--- config.mk ---
export PLATFORM = asap7
export DESIGN_NAME = double_pulse_seq
export DESIGN_NICKNAME = d
export VERILOG_FILES = /design/src/rtl/dps_pkg.sv /design/src/rtl/dps_debounce.sv /design/src/rtl/double_pulse_seq.sv
export SDC_FILE = /design/constraint.sdc
export NUM_CORES = 1
export LEC_CHECK = 0
export BUFFER_PORTS_ARGS = -buffer_cell BUFx2_ASAP7_75t_R
export CAP_MARGIN = 20
export CORE_MARGIN = 2.5
export CORE_UTILIZATION = 60
export CORNER = BC
export DETAILED_ROUTE_END_ITERATION = 7
export GPL_ROUTABILITY_DRIVEN = 0
export MAX_ROUTING_LAYER = M5
export PLACE_DENSITY = 0.79
export REMOVE_ABC_BUFFERS = 1
export SYNTH_ARGS = -nofsm -noshare
export SYNTH_HDL_FRONTEND = slang
export SYNTH_HIERARCHICAL = 1
export SYNTH_MINIMUM_KEEP_SIZE = 0
export SYNTH_SLANG_ARGS = --single-unit
export TNS_END_PERCENT = 20
--- constraint.sdc ---
# times in ps, capacitances in fF
create_clock -name clk -period 305 [get_ports clk]
set_input_delay 15.25 -clock clk [delete_from_list [all_inputs] [get_ports clk]]
set_output_delay 15.25 -clock clk [all_outputs]
set_load 3 [all_outputs]
--- src/rtl/dps_pkg.sv ---
// Shared types and helpers for the double-pulse sequencer.
// Phase lengths are counted in clk cycles on a 16-bit counter.
package dps_pkg;

  typedef enum logic [2:0] {
    IDLE,
    P1,
    GAP,
    P2,
    COOL
  } state_e;

  localparam int unsigned CNT_W   = 16;
  localparam int unsigned CNT_MAX = (2 ** CNT_W) - 1;

  function automatic int unsigned us2cyc(
    input int unsigned us,
    input int unsigned cyc_per_us
  );
    return us * cyc_per_us;
  endfunction

endpackage

--- src/rtl/dps_debounce.sv ---
// Trigger conditioning: 2-flop synchroniser plus optional debounce.
// Debounce compiled in only with `define DPS_DEBOUNCE_EN.
module dps_debounce
  import dps_pkg::*;
#(
  parameter int unsigned DEB_CYC = 300
) (
  input  logic clk,
  input  logic rst_n,
  input  logic tem_i,
  output logic sync_o,
  output logic filt_o
);

  logic [1:0] sync_q;

  if (DEB_CYC == 0 || DEB_CYC > CNT_MAX) begin : g_bad_deb
    $error("dps_debounce: DEB_CYC out of range");
  end

  // Two-flop synchroniser for the asynchronous trigger.
  always_ff @(posedge clk or negedge rst_n) begin
    if (!rst_n) sync_q <= '0;
    else        sync_q <= {sync_q[0], tem_i};
  end

  assign sync_o = sync_q[1];

`ifdef DPS_DEBOUNCE_EN
  localparam logic [CNT_W-1:0] DEB_E = CNT_W'(DEB_CYC - 1);

  logic [CNT_W-1:0] cnt_q, cnt_d;
  logic             filt_q, filt_d;

  // Count consecutive cycles the input differs from the filtered level.
  always_comb begin
    filt_d = filt_q;
    cnt_d  = '0;
    if (sync_q[1] != filt_q) begin
      if (cnt_q == DEB_E) filt_d = sync_q[1];
      else                cnt_d  = cnt_q + CNT_W'(1);
    end
  end

  // Filtered level and stability counter.
  always_ff @(posedge clk or negedge rst_n) begin
    if (!rst_n) begin
      cnt_q  <= '0;
      filt_q <= 1'b0;
    end else begin
      cnt_q  <= cnt_d;
      filt_q <= filt_d;
    end
  end

  assign filt_o = filt_q;
`else
  assign filt_o = sync_q[1];
`endif

endmodule

--- src/rtl/double_pulse_seq.sv ---
// Double-pulse burst sequencer for the K1/K2 gate drivers.
// Optional trigger debounce via `define DPS_DEBOUNCE_EN.
module double_pulse_seq
  import dps_pkg::*;
#(
  parameter int unsigned CLK_PER_US = 100,
  parameter int unsigned DEB_US     = 2,
  parameter int unsigned T1_US      = 30,
  parameter int unsigned TGAP_US    = 20,
  parameter int unsigned T2_US      = 30,
  parameter int unsigned COOL_US    = 100
) (
  input  logic clk,
  input  logic rst_n,
  input  logic enable,
  input  logic TEM,
  input  logic abort,
  output logic K1,
  output logic K2,
  output logic busy,
  output logic done,
  output logic fault
);

  localparam int unsigned T1_C = us2cyc(T1_US, CLK_PER_US);
  localparam int unsigned TG_C = us2cyc(TGAP_US, CLK_PER_US);
  localparam int unsigned T2_C = us2cyc(T2_US, CLK_PER_US);
  localparam int unsigned CL_C = us2cyc(COOL_US, CLK_PER_US);
  localparam int unsigned DB_C = us2cyc(DEB_US + 1, CLK_PER_US);

  if (T1_C > CNT_MAX || TG_C > CNT_MAX ||
      T2_C > CNT_MAX || CL_C > CNT_MAX ||
      T1_C == 0 || TG_C == 0 ||
      T2_C == 0 || CL_C == 0) begin : g_bad_len
    $error("double_pulse_seq: phase length out of range");
  end

  localparam logic [CNT_W-1:0] T1_E = CNT_W'(T1_C - 1);
  localparam logic [CNT_W-1:0] TG_E = CNT_W'(TG_C - 1);
  localparam logic [CNT_W-1:0] T2_E = CNT_W'(T2_C - 1);
  localparam logic [CNT_W-1:0] CL_E = CNT_W'(CL_C - 1);

  logic       sync, filt;
  logic [1:0] vld_q;
  logic       arm_q, filt_q, rise_q;

  dps_debounce #(
    .DEB_CYC(DB_C)
  ) u_deb (
    .clk   (clk),
    .rst_n (rst_n),
    .tem_i (TEM),
    .sync_o(sync),
    .filt_o(filt)
  );

  // Registered rising edge; a trigger already high when reset
  // releases is not a fresh edge, so arm only after seeing it low.
  always_ff @(posedge clk or negedge rst_n) begin
    if (!rst_n) begin
      vld_q  <= '0;
      arm_q  <= 1'b0;
      filt_q <= 1'b0;
      rise_q <= 1'b0;
    end else begin
      vld_q  <= {vld_q[0], 1'b1};
      arm_q  <= arm_q | (vld_q[1] & ~sync);
      filt_q <= filt;
      rise_q <= arm_q & filt & ~filt_q;
    end
  end

  state_e           state_q, state_d;
  logic [CNT_W-1:0] cnt_q, cnt_d;
  logic             fault_d, done_d;
  logic             active;

  assign active = (state_q == P1) || (state_q == GAP) ||
                  (state_q == P2);

  // Next state, phase counter and flag updates.
  always_comb begin
    state_d = state_q;
    cnt_d   = cnt_q + CNT_W'(1);
    fault_d = fault;
    done_d  = 1'b0;
    if (!enable) begin
      state_d = IDLE;
      cnt_d   = '0;
      fault_d = 1'b0;
    end else if (abort && active) begin
      state_d = IDLE;
      cnt_d   = '0;
      fault_d = 1'b1;
    end else begin
      unique case (state_q)
        IDLE: begin
          cnt_d = '0;
          if (rise_q) state_d = P1;
        end
        P1: if (cnt_q == T1_E) begin
          state_d = GAP;
          cnt_d   = '0;
        end
        GAP: if (cnt_q == TG_E) begin
          state_d = P2;
          cnt_d   = '0;
        end
        P2: if (cnt_q == T2_E) begin
          state_d = COOL;
          cnt_d   = '0;
        end
        COOL: if (cnt_q == CL_E) begin
          state_d = IDLE;
          cnt_d   = '0;
          done_d  = 1'b1;
        end
        default: begin
          state_d = IDLE;
          cnt_d   = '0;
        end
      endcase
    end
  end

  // State, counter and outputs decoded from the next state.
  always_ff @(posedge clk or negedge rst_n) begin
    if (!rst_n) begin
      state_q <= IDLE;
      cnt_q   <= '0;
      K1      <= 1'b0;
      K2      <= 1'b0;
      busy    <= 1'b0;
      done    <= 1'b0;
      fault   <= 1'b0;
    end else begin
      state_q <= state_d;
      cnt_q   <= cnt_d;
      K1      <= (state_d == P1) || (state_d == P2);
      K2      <= (state_d == P1) || (state_d == P2);
      busy    <= (state_d != IDLE);
      done    <= done_d;
      fault   <= fault_d;
    end
  end

endmodule

## After elaboration in Yosys (flattened, before gate mapping)

Cells that the tools add are included.

- Bits in registers: 30
- Latch bits: 0
- Memory bits (writable): 0
- Bits in read-only memories: 0
- Bits of input ports: 5
- Output and inout port bits: 5
- Word-level logic and storage cells: 55
- Memories: 0

- Add/sub/neg operators: 1
- $mul: 0
- Div/mod/pow operators: 0
- $lt $le $gt $ge: 0
- Equal/unequal tests: 10
- Shift operators: 0
- Multiplexer cells: 20
- Bitwise operators: 6
- Reduce and logical (&&, ||, !) cells: 7

Operator list:

| kind | number |
|---|---|
| 16-bit two-way mux | 5 |
| 16-bit one-hot mux with 3 select lines | 1 |
| 3-bit two-way mux | 7 |
| 16-bit by 1-bit adder with 16-bit output (second input constant) | 1 |
| 16-bit by 11-bit == test with 1-bit output (second input constant) | 1 |
| 16-bit by 12-bit == test with 1-bit output (second input constant) | 1 |
| 16-bit by 14-bit == test with 1-bit output (second input constant) | 1 |
| 3-bit one-hot mux with 5 select lines | 1 |
| 3-bit by 2-bit == test with 1-bit output (second input constant) | 3 |
| 3-bit by 1-bit == test with 1-bit output (second input constant) | 2 |
| 1-bit two-way mux | 6 |
| 1-bit bitwise AND | 3 |
| 3-bit == test (second input constant) | 1 |
| 3-bit zero test | 1 |
| 1-bit logical OR | 3 |
| 3-bit nonzero test | 1 |
| 2-bit by 1-bit != test with 1-bit output (second input constant) | 1 |
| 1-bit NOT | 2 |
| 2-bit OR reduction | 1 |
| 1-bit logical AND | 1 |
| 1-bit OR | 1 |

## Logic depth before layout (Yosys ltp)

Gate-level depths: netlist of the first run.

- Depth after elaboration: 8
- Gate-level depth with buffers: 7
- Mapped depth without buffers: 5

## Hierarchy

Netlist of the first run, hierarchy kept.

By module, submodules not included:

| module | instances | cells each | area each (um^2) | sequential area each (um^2) |
|---|---|---|---|---|
| double_pulse_seq | 1 | 140 | 21.170 | 10.235 |
| dps_debounce | 1 | 6 | 1.021 | 0.758 |

## Worst setup path after synthesis of the first run

No wires, ideal clock.

- Kind: register -> register
- Start point: register cnt_q[0]
- End point: register cnt_q[14]
- Setup time: 14.6 ps
- Data arrival time: 211.8 ps
- Data required time: 290.4 ps
- Setup slack: 78.6 ps
- Stages on the path, launching flop included: 6
- Buffers on the path: 0
- Period minus slack after synthesis: 226.4 ps
- Cells stage by stage: DFFASRHQNx1 -> OR5x2 -> OR5x1 -> OR3x2 -> XOR2x2 -> AND2x2

- Word-level cells in the longest chain between the ends: 5
- Elaborated cells between the ends (all ways): 10
- Classes of those cells: 1 x add/sub; 3 x eq/ne; 6 x mux

Ends and longest elaborated chain:

| item | RTL line | RTL |
|---|---|---|
| from (decl) | double_pulse_seq.sv:74 | `logic [CNT_W-1:0] cnt_q, cnt_d;` |
| from (signal assigned) | double_pulse_seq.sv:138 | `cnt_q <= cnt_d;` |
| 16-bit by 1-bit adder with 16-bit output, or another cell as far along | double_pulse_seq.sv:84 | `cnt_d = cnt_q + CNT_W'(1);` |
| 16-bit two-way mux, on equally long branches | n/a |  |
| 16-bit one-hot mux with 3 select lines (*) | double_pulse_seq.sv:96 | `unique case (state_q)` |
| 16-bit two-way mux (*) | double_pulse_seq.sv:91 | `end else if (abort && active) begin` |
| 16-bit two-way mux (*) | double_pulse_seq.sv:87 | `if (!enable) begin` |
| via cnt_d[14] | double_pulse_seq.sv:74 |  |

Mark *: on every way through the listed nets, which the timed path passes. The rest lies on a longest branch.
A chain may end at the register's enable or synchronous reset.

## Final worst setup path of the first run

Ends and elaborated chain as after synthesis.

==> out/qor.yml, run 1 <==
wire_per_inst_um: 1.53
ys_ff_latch: 29
numClockSinks: 29
required_ps: 328
grt_pass1_wl_um: 591
first_iter_violations: 53
path_clk_slew_ps: 21
syn-mean-instance-area_um2: 0.152
cts_setup_buffers: 0
drv_slew: 0
intPower_mw: 0.170
synthAdderAreaFrac_pct: 0
slew_headroom_pct: 72.1
vias_per_cell: 6.22
cts_max_path_buffers: 2
p_seq_share_pct: 39.1
num_rows: 21
p_clk_share_pct: 52.3
synth_xor_area_share_pct: 2.17
antennaDiodeCount: 0
slowest_delay_ps: 58
dieWidth_um: 11.1
synthDistinctLibCells: 32
setup_viol: 0
power_density_nw_per_um2: 8940
yosys.area_share.simple_pct: 33.6
worstSetupEndpointType: "flop"
clock_latency_ps: 37
status: "finished, final reports clean"
peakVddDrop_mv: 3.04
ys_warn_count: 33
tritoncts: "built"
clock_tree.root_cell: "BUFx2"
cp.arrival_ps: 263
cap_violations: 0
reg2reg_depth: 5
timing.hold.ws_ps: 2.65
io_buffers: 9
path_cells: "OR5x2 > OR5x1 > OR3x2 > XOR2x2 > AND2x2"
cts_buffers: 5
clock.fmax_ghz: 4.17
grt_overflow: 0
nFillCells: 183
die_h_um: 11.1
synth_compound_area_share_pct: 8.48
leakage_nw: 11.7
grt_start_max_net_pins: 30
htreeDepth: 2
ioPinCount: 10
cts_resized: 0
die_area_um2: 123
via_count: 1442
finClkSkew_ps: 3.13
final_common_cell: "TIEHIx1"
grt_pass1_vias: 1355
path_class: "flop to flop"
rrSetupSlack_ps: 65
pwr-share-comb_pct: 8.6
crit_fanout: 7
layout_common_cells: "TIEHIx1 (30), DFFASRHQNx1 (29), BUFx2 (19)"
dr.pass1.iters: 3
core-area_um2: 34.0
rr_endpoint: "cnt_q[14]"
hold_class: "primary input to async pin"
tns_ps: 0
route.detailed.drc: 0
synth_comb_area_leader: "simple AND/OR/NAND/NOR gates"
grt_setup_unrepaired: "false"
ant_nets: 0
layout-drive-gt1-share_pct: 27.9
track_usage_pct: 4.80
nNetsFinal: 194
synth_cells: 146
critPathSlowestCell: "DFFASRHQNx1"
synth_area_um2: 22.2
p_sw_mw: 0.0634
start_util_pct: 65.3
finalHoldViolCount: 0
swShare_pct: 27.2
r2r-start: "cnt_q[0]"
crit_path_start_kind: "flop"
finalCriticalPeriod_ps: 240
yosysSeqAreaShare_pct: 49.5
worst_slew_pin_slew_ps: 89.2
routed_wl_um: 354
syn2layout_area_growth_pct: 17.5
dp_hpwl_um: 264
post-route-period-util_pct: 78.7
-- cells by family after synthesis --
kind of cell | count (synthesis)
AND/OR/NAND/NOR | 77
flip-flops | 29
buffers and inverters | 22
AO/OA/AOI/OAI | 13
XOR/XNOR | 3
other | 2
-- power groups by stage --
stage                     Combinational, mW  Sequential (mW)  Clock, mW
after floorplan                      0.0120           0.0937          0
after global placement               0.0184           0.0939          0
after detailed placement             0.0186           0.0939          0
after CTS                            0.0200           0.0912      0.122
after global routing                 0.0214           0.0912      0.128
final                                0.0200           0.0912      0.122
-- synthesized netlist by cell type --
cell	instances	area [µm²]
DFFASRHQNx1	29	11.0
NAND2x1	18	1.57
AND3x1	17	1.49
INVx1	14	0.612
AND2x2	7	0.612
OR3x1	7	0.612
BUFx2	4	0.292
OAI21x1	4	0.467
OR5x1	4	0.467
NOR2x1	3	0.262
OA21x2	3	0.306
OA31x2	3	0.656
OR2x4	3	0.350
OR3x4	3	0.394
OR4x1	3	0.306
AND5x1	2	0.233
INVx3	2	0.146
NOR3x1	2	0.321
OR2x2	2	0.175
OR4x2	2	0.233
TIEHIx1	2	0.0875
XOR2x2	2	0.321
AND3x2	1	0.102
AND4x1	1	0.102
AO221x1	1	0.146
AO22x1	1	0.131
AOI211x1	1	0.175
BUFx3	1	0.0875
BUFx6f	1	0.146
OR3x2	1	0.102
OR5x2	1	0.131
XNOR2x2	1	0.160
-- critical path, delay by kind of cell (launching register included) --
kind             cells  cell delay (ps)
XOR/XNOR             1               26
flip-flops           1               58
AND/OR/NAND/NOR      4              142
-- flip-flops by register name (all words and copies together), names as in the netlist --
name and flops:
u_deb/sync_q 2, vld_q 2, filt_q 1, fault 1
rise_q 1, busy 1, arm_q 1, cnt_q 16
state_q 3, done 1
-- what timing repair did --
action	in CTS	in global routing
endpoints found under the hold margin	32	0
hold buffers	5	0
endpoints found under the setup margin	0	0
-- stage by stage --
| step | std cells | power [mW] | utilization [%] | setup WS, ps | area (µm²) |
|---|---|---|---|---|---|
| final | 232 | 0.233 | 76.7 | 65.1 | 26.1 |
| after global routing | 232 | 0.240 | 76.7 | 61.6 | 26.1 |
| after CTS | 232 | 0.233 | 76.7 | 65.6 | 26.1 |
| after detailed placement | 219 | 0.113 | 72.9 | 69.8 | 24.8 |
| after global placement | 219 | 0.112 | 72.9 | 74.5 | 24.8 |
| after floorplan | 168 | 0.106 | - | 78.5 | 22.9 |
-- worst max path at each step --
stage,from,end,slack (ps),depth (start not counted)
after detailed placement,cnt_q[0],cnt_q[14],70,5
after CTS,cnt_q[0],cnt_q[14],66,5
after global routing,cnt_q[0],cnt_q[14],62,5
final,cnt_q[0],cnt_q[14],65,5
after global placement,cnt_q[0],cnt_q[14],75,5
after floorplan,cnt_q[0],cnt_q[14],79,5
-- routing by layer --
layer	vias up	routed length [µm]	global-route usage [%]
M7	-	0	-
M6	0	0	-
M5	0	5	1.00
M4	8	33	1.80
M3	86	183	7.47
M2	795	131	7.64
M1	553	-	-
-- layout make-up --
cell class | count | area (µm²) | share of cell area (%)
Timing Repair Buffer | 14 | 1.02 | 3.91
Tap cell | 42 | 1.22 | 4.70
Sequential cell | 29 | 11.0 | 42.1
Tie cell | 30 | 1.31 | 5.03
Multi-Input combinational cell | 93 | 9.83 | 37.7
Clock buffer | 8 | 0.948 | 3.63
Inverter | 16 | 0.758 | 2.91
No activity file was read; power rests on OpenSTA's default activity.
==> run 2, diff against run 1 <==
==> constraint.sdc (replaced) <==
# times in ps, capacitances in fF
create_clock -name clk -period 250 [get_ports clk]
set_input_delay 12.5 -clock clk [delete_from_list [all_inputs] [get_ports clk]]
set_output_delay 12.5 -clock clk [all_outputs]
set_load 3 [all_outputs]
==> out/qor.yml, run 2 (synthesis results as in run 1) <==
hold_class: "primary input to async pin"
dieWidth_um: 11.1
cts_buffers: 5
num_rows: 21
worst_slew_pin_slew_ps: 90.3
path_class: "flop to flop"
crit_fanout: 6
grt_overflow: 0
nNetsFinal: 199
start_util_pct: 65.3
area.sequential_um2: 11.0
numClockSinks: 29
core-area_um2: 34.0
timing.hold.ws_ps: -0.758
top_register: "cnt_q"
leakage_nw: 12.1
die_area_um2: 123
antennaDiodeCount: 0
largest_reg_flops: 16
status: "complete, but fails checks"
routed_wl_um: 344
vias_per_cell: 6.15
htreeDepth: 2
grt_pass1_vias: 1303
rrSetupSlack_ps: 23
route.detailed.drc: 0
layout_common_cells: "TIEHIx1 (30), DFFASRHQNx1 (29), BUFx2 (21)"
finalHoldViolCount: 11
dp_hpwl_um: 261
tns_ps: 0
placed_area_um2: 25.1
nFillCells: 169
post-route-period-util_pct: 90.8
die_h_um: 11.1
holdBufCountCts: 5
ioPinCount: 10
clock.fmax_ghz: 4.41
wire_per_inst_um: 1.46
track_usage_pct: 4.58
power_density_nw_per_um2: 9220
grt_pass1_wl_um: 571
reg_top3: "cnt_q (16), state_q (3)"
slew_headroom_pct: 71.8
tritoncts: "built"
peakVddDrop_mv: 3.09
required_ps: 274
cts_resized: 0
finClkSkew_ps: 2.95
final_common_cell: "TIEHIx1"
cts_setup_buffers: 0
grt_setup_unrepaired: "false"
drv_slew: 0
crit_path_start_kind: "flop"
r2r-start: "cnt_q[0]"
via_count: 1451
clock_tree.root_cell: "BUFx2"
syn2layout_area_growth_pct: 17.9
ant_nets: 0
cap_violations: 0
crit_start: "cnt_q[0]"
first_iter_violations: 29
violations: "negative hold slack"
dr.pass1.iters: 6
postLayoutCellArea_um2: 26.2
slowest_delay_ps: 56
cp.arrival_ps: 251
finalCriticalPeriod_ps: 227
io_buffers: 9
critPathSlowestCell: "DFFASRHQNx1"
multi_input_area_um2: 9.83
layout-drive-gt1-share_pct: 29.4
cts_max_path_buffers: 2
p_total_mw: 0.241
path_cells: "OR5x2 > OR5x1 > OR3x2 > XOR2x2 > AND2x2"
setup_viol: 0
path_clk_slew_ps: 19
grt_start_max_net_pins: 30
worstSetupEndpointType: "flop"
clock_latency_ps: 36
## run 2: metrics by stage
| stage | cells | utilization, % | hold slack (ps) | worst slack (ps) |
|---|---|---|---|---|
| floorplan | 168 | - | -4.40 | 23.5 |
| global placement | 223 | 73.9 | 13.7 | 29.5 |
| detailed placement | 223 | 73.9 | 13.7 | 26.0 |
| CTS | 235 | 76.8 | 0.627 | 22.9 |
| global route | 236 | 77.0 | 0.0589 | 19.3 |
| finish | 236 | 77.0 | -0.758 | 23.1 |
## run 2: per-layer routing
| metal | vias up | GRT usage, % | wire (µm) |
|---|---|---|---|
| M1 | 562 | - | - |
| M2 | 807 | 7.54 | 130 |
| M3 | 74 | 6.95 | 175 |
| M4 | 8 | 1.60 | 31 |
| M5 | 0 | 1.00 | 5 |
| M6 | 0 | - | 0 |
| M7 | - | - | 0 |
## run 2: report_power, final
part | internal, mW | total [mW] | switching (mW)
Sequential | 0.109 | 0.111 | 0.00216
Combinational | 0.00905 | 0.0247 | 0.0156
Clock | 0.0498 | 0.105 | 0.0555
Total | 0.168 | 0.241 | 0.0733
## run 2: worst paths after layout
path	to	depth (start not counted)
setup reg to reg	cnt_q[14]	5
min in group clk	fault	3
hold / removal	cnt_q[5]	2
setup / recovery	cnt_q[14]	5
max in group asynchronous	arm_q	2
hold reg to reg	vld_q[1]	1
## run 2: layout make-up
| type | instances | share of cell area [%] |
|---|---|---|
| Sequential cell | 29 | 42.0 |
| Multi-Input combinational cell | 93 | 37.5 |
| Timing Repair Buffer | 19 | 5.52 |
| Tie cell | 30 | 5.01 |
| Tap cell | 42 | 4.68 |
| Inverter | 16 | 2.90 |
| Clock buffer | 7 | 2.34 |
## run 2: critical path: cells and delay by family (launching register included)
family        cells  cell delay, ps
simple gates      4             132
flops             1              56
xor+xnor          1              26
==> run 3, diff against run 2 <==
--- a/config.mk
+++ b/config.mk
@@ -8,16 +8,14 @@
 export BUFFER_PORTS_ARGS = -buffer_cell BUFx2_ASAP7_75t_R
 export CAP_MARGIN = 20
 export CORE_MARGIN = 2.5
-export CORE_UTILIZATION = 60
+export CORE_UTILIZATION = 59
 export CORNER = BC
 export DETAILED_ROUTE_END_ITERATION = 7
 export GPL_ROUTABILITY_DRIVEN = 0
 export MAX_ROUTING_LAYER = M5
-export PLACE_DENSITY = 0.79
+export PLACE_DENSITY = 0.78
 export REMOVE_ABC_BUFFERS = 1
 export SYNTH_ARGS = -nofsm -noshare
 export SYNTH_HDL_FRONTEND = slang
-export SYNTH_HIERARCHICAL = 1
-export SYNTH_MINIMUM_KEEP_SIZE = 0
 export SYNTH_SLANG_ARGS = --single-unit
 export TNS_END_PERCENT = 20
==> out/qor.yml, run 3 <==
async_flop_share_pct: 100
dr.pass1.iters: 3
route.detailed.drc: 0
status: "finished, final reports clean"
yosysSeqAreaShare_pct: 50.7
layout-drive-gt1-share_pct: 26.7
crit_fanout: 6
place_ws_ps: 30.4
cts_max_path_buffers: 2
core-area_um2: 34.0
reg_top3: "cnt_q (16), state_q (3)"
area.sequential_um2: 11.0
nFillCells: 174
finalCriticalPeriod_ps: 224
cp.arrival_ps: 248
ant_nets: 0
clock_tree.root_cell: "BUFx2"
nNetsFinal: 195
multi_input_area_um2: 9.29
slew_headroom_pct: 67.6
synth_area_um2: 21.7
netlist.area_leader.share_pct: 50.7
worst_slack_ps: 26.1
drv_slew: 0
wire_per_inst_um: 1.49
cap_violations: 0
die_area_um2: 122
cts_buffers: 5
power_density_nw_per_um2: 10800
top_register: "cnt_q"
grt_start_max_net_pins: 30
hold_class: "primary input to async pin"
start_util_pct: 63.8
io_buffers: 9
setup_viol: 0
dp_hpwl_um: 256
crit_start: "cnt_q[2]"
leakage_nw: 11.4
synthDistinctLibCells: 28
yosys.area.top_type: "DFFASRHQNx1"
grt_overflow: 0
synthFlopType: "DFFASRHQNx1"
final_cells: 233
tritoncts: "built"
routed_wl_um: 347
tns_ps: 0
dpl.cell_count: 218
synthTopCellsByArea: "DFFASRHQNx1 (51%), AND3x1 (7.7%), NAND2x1 (5.2%)"
layout_common_cells: "TIEHIx1 (30), DFFASRHQNx1 (29), BUFx2 (22)"
timing.hold.ws_ps: 6.49
ioPinCount: 10
clock.fmax_ghz: 4.47
final_common_cell: "TIEHIx1"
required_ps: 274
crit_path_start_kind: "flop"
num_rows: 21
finClkSkew_ps: 3.22
first_iter_violations: 45
ys_warn_count: 1
numClockSinks: 29
worstSetupEndpointType: "flop"
syn-mean-instance-area_um2: 0.153
synth_cells: 142
worst_slew_pin_slew_ps: 104
track_usage_pct: 4.69
vias_per_cell: 5.91
antennaDiodeCount: 0
grt_pass1_vias: 1290
via_count: 1376
r2r-start: "cnt_q[2]"
htreeDepth: 2
post-route-period-util_pct: 89.6
syn2layout_area_growth_pct: 19.6
fin_util_pct: 76.3
dieWidth_um: 11.1
grt_setup_unrepaired: "false"
finalHoldViolCount: 0
peakVddDrop_mv: 3.67
path_clk_slew_ps: 21
grt_pass1_wl_um: 580
ys_ff_latch: 29
die_h_um: 11.1
path_class: "flop to flop"
clock_latency_ps: 36
synth_most_common_cell: "DFFASRHQNx1"
largest_reg_flops: 16
ys_top_cells_by_count: "DFFASRHQNx1 (29), AND3x1 (19), INVx1 (16)"
run 3: final timing paths:
kind                                    to  slack [ps]  cells past startpoint
min in group clk                state_q[1]           8                      4
worst min register to register    vld_q[1]          32                      1
worst max register to register   cnt_q[15]          26                      5
worst min-delay path              cnt_q[7]           6                      3
max in group asynchronous       state_q[0]         213                      3
worst max-delay path             cnt_q[15]          26                      5
run 3: kinds of logic after synthesis:
| logic type | synth area share, % |
|---|---|
| AOI/OAI and AO/OA | 8.20 |
| xor gates and xnor gates | 2.96 |
| other | 0.202 |
| and+or+nand+nor | 31.7 |
| buffers and inverters | 6.25 |
| DFF | 50.7 |
run 3: timing repair:
action / CTS / global route
setup buffers: 0 / 0
hold buffers: 6 / 1
hold endpoints to repair: 32 / 4
gates resized for setup: 0 / 0
run 3: report_power, final:
group	leakage, nW	internal, mW	total (mW)	switching, mW
logic	7.63	0.00889	0.0247	0.0158
registers	3.03	0.109	0.111	0.00197
clock network	0.718	0.0855	0.145	0.0592
total	11.4	0.204	0.281	0.0769
run 3: cell type report:
class,instances,area share (%)
Clock buffer,8,3.49
Inverter,16,2.70
Multi-Input combinational cell,88,35.8
Sequential cell,29,42.4
Tap cell,42,4.72
Tie cell,30,5.06
Timing Repair Buffer,20,5.85
run 3: worst max-delay path: stages, from the launching register on:
cell and delay (ps):
DFFASRHQNx1 57, OR5x1 38, OR4x2 40, OR5x1 36
XOR2x2 26, AND2x4 13
run 3: metal layers:
layer | global-route usage [%] | vias up | routed length, µm
M3 | 7.08 | 78 | 171
M1 | - | 547 | -
M4 | 1.53 | 10 | 29
M2 | 7.90 | 741 | 140
M5 | 1.00 | 0 | 6
M6 | - | 0 | 0
M7 | - | - | 0
run 3: per-stage QoR:
| stage | power [mW] | instance area (µm²) |
|---|---|---|
| after global placement | 0.136 | 24.5 |
| after detailed placement | 0.137 | 24.5 |
| after floorplan | 0.128 | 22.3 |
| after CTS | 0.281 | 25.9 |
| final | 0.281 | 25.9 |
| after global routing | 0.289 | 25.9 |
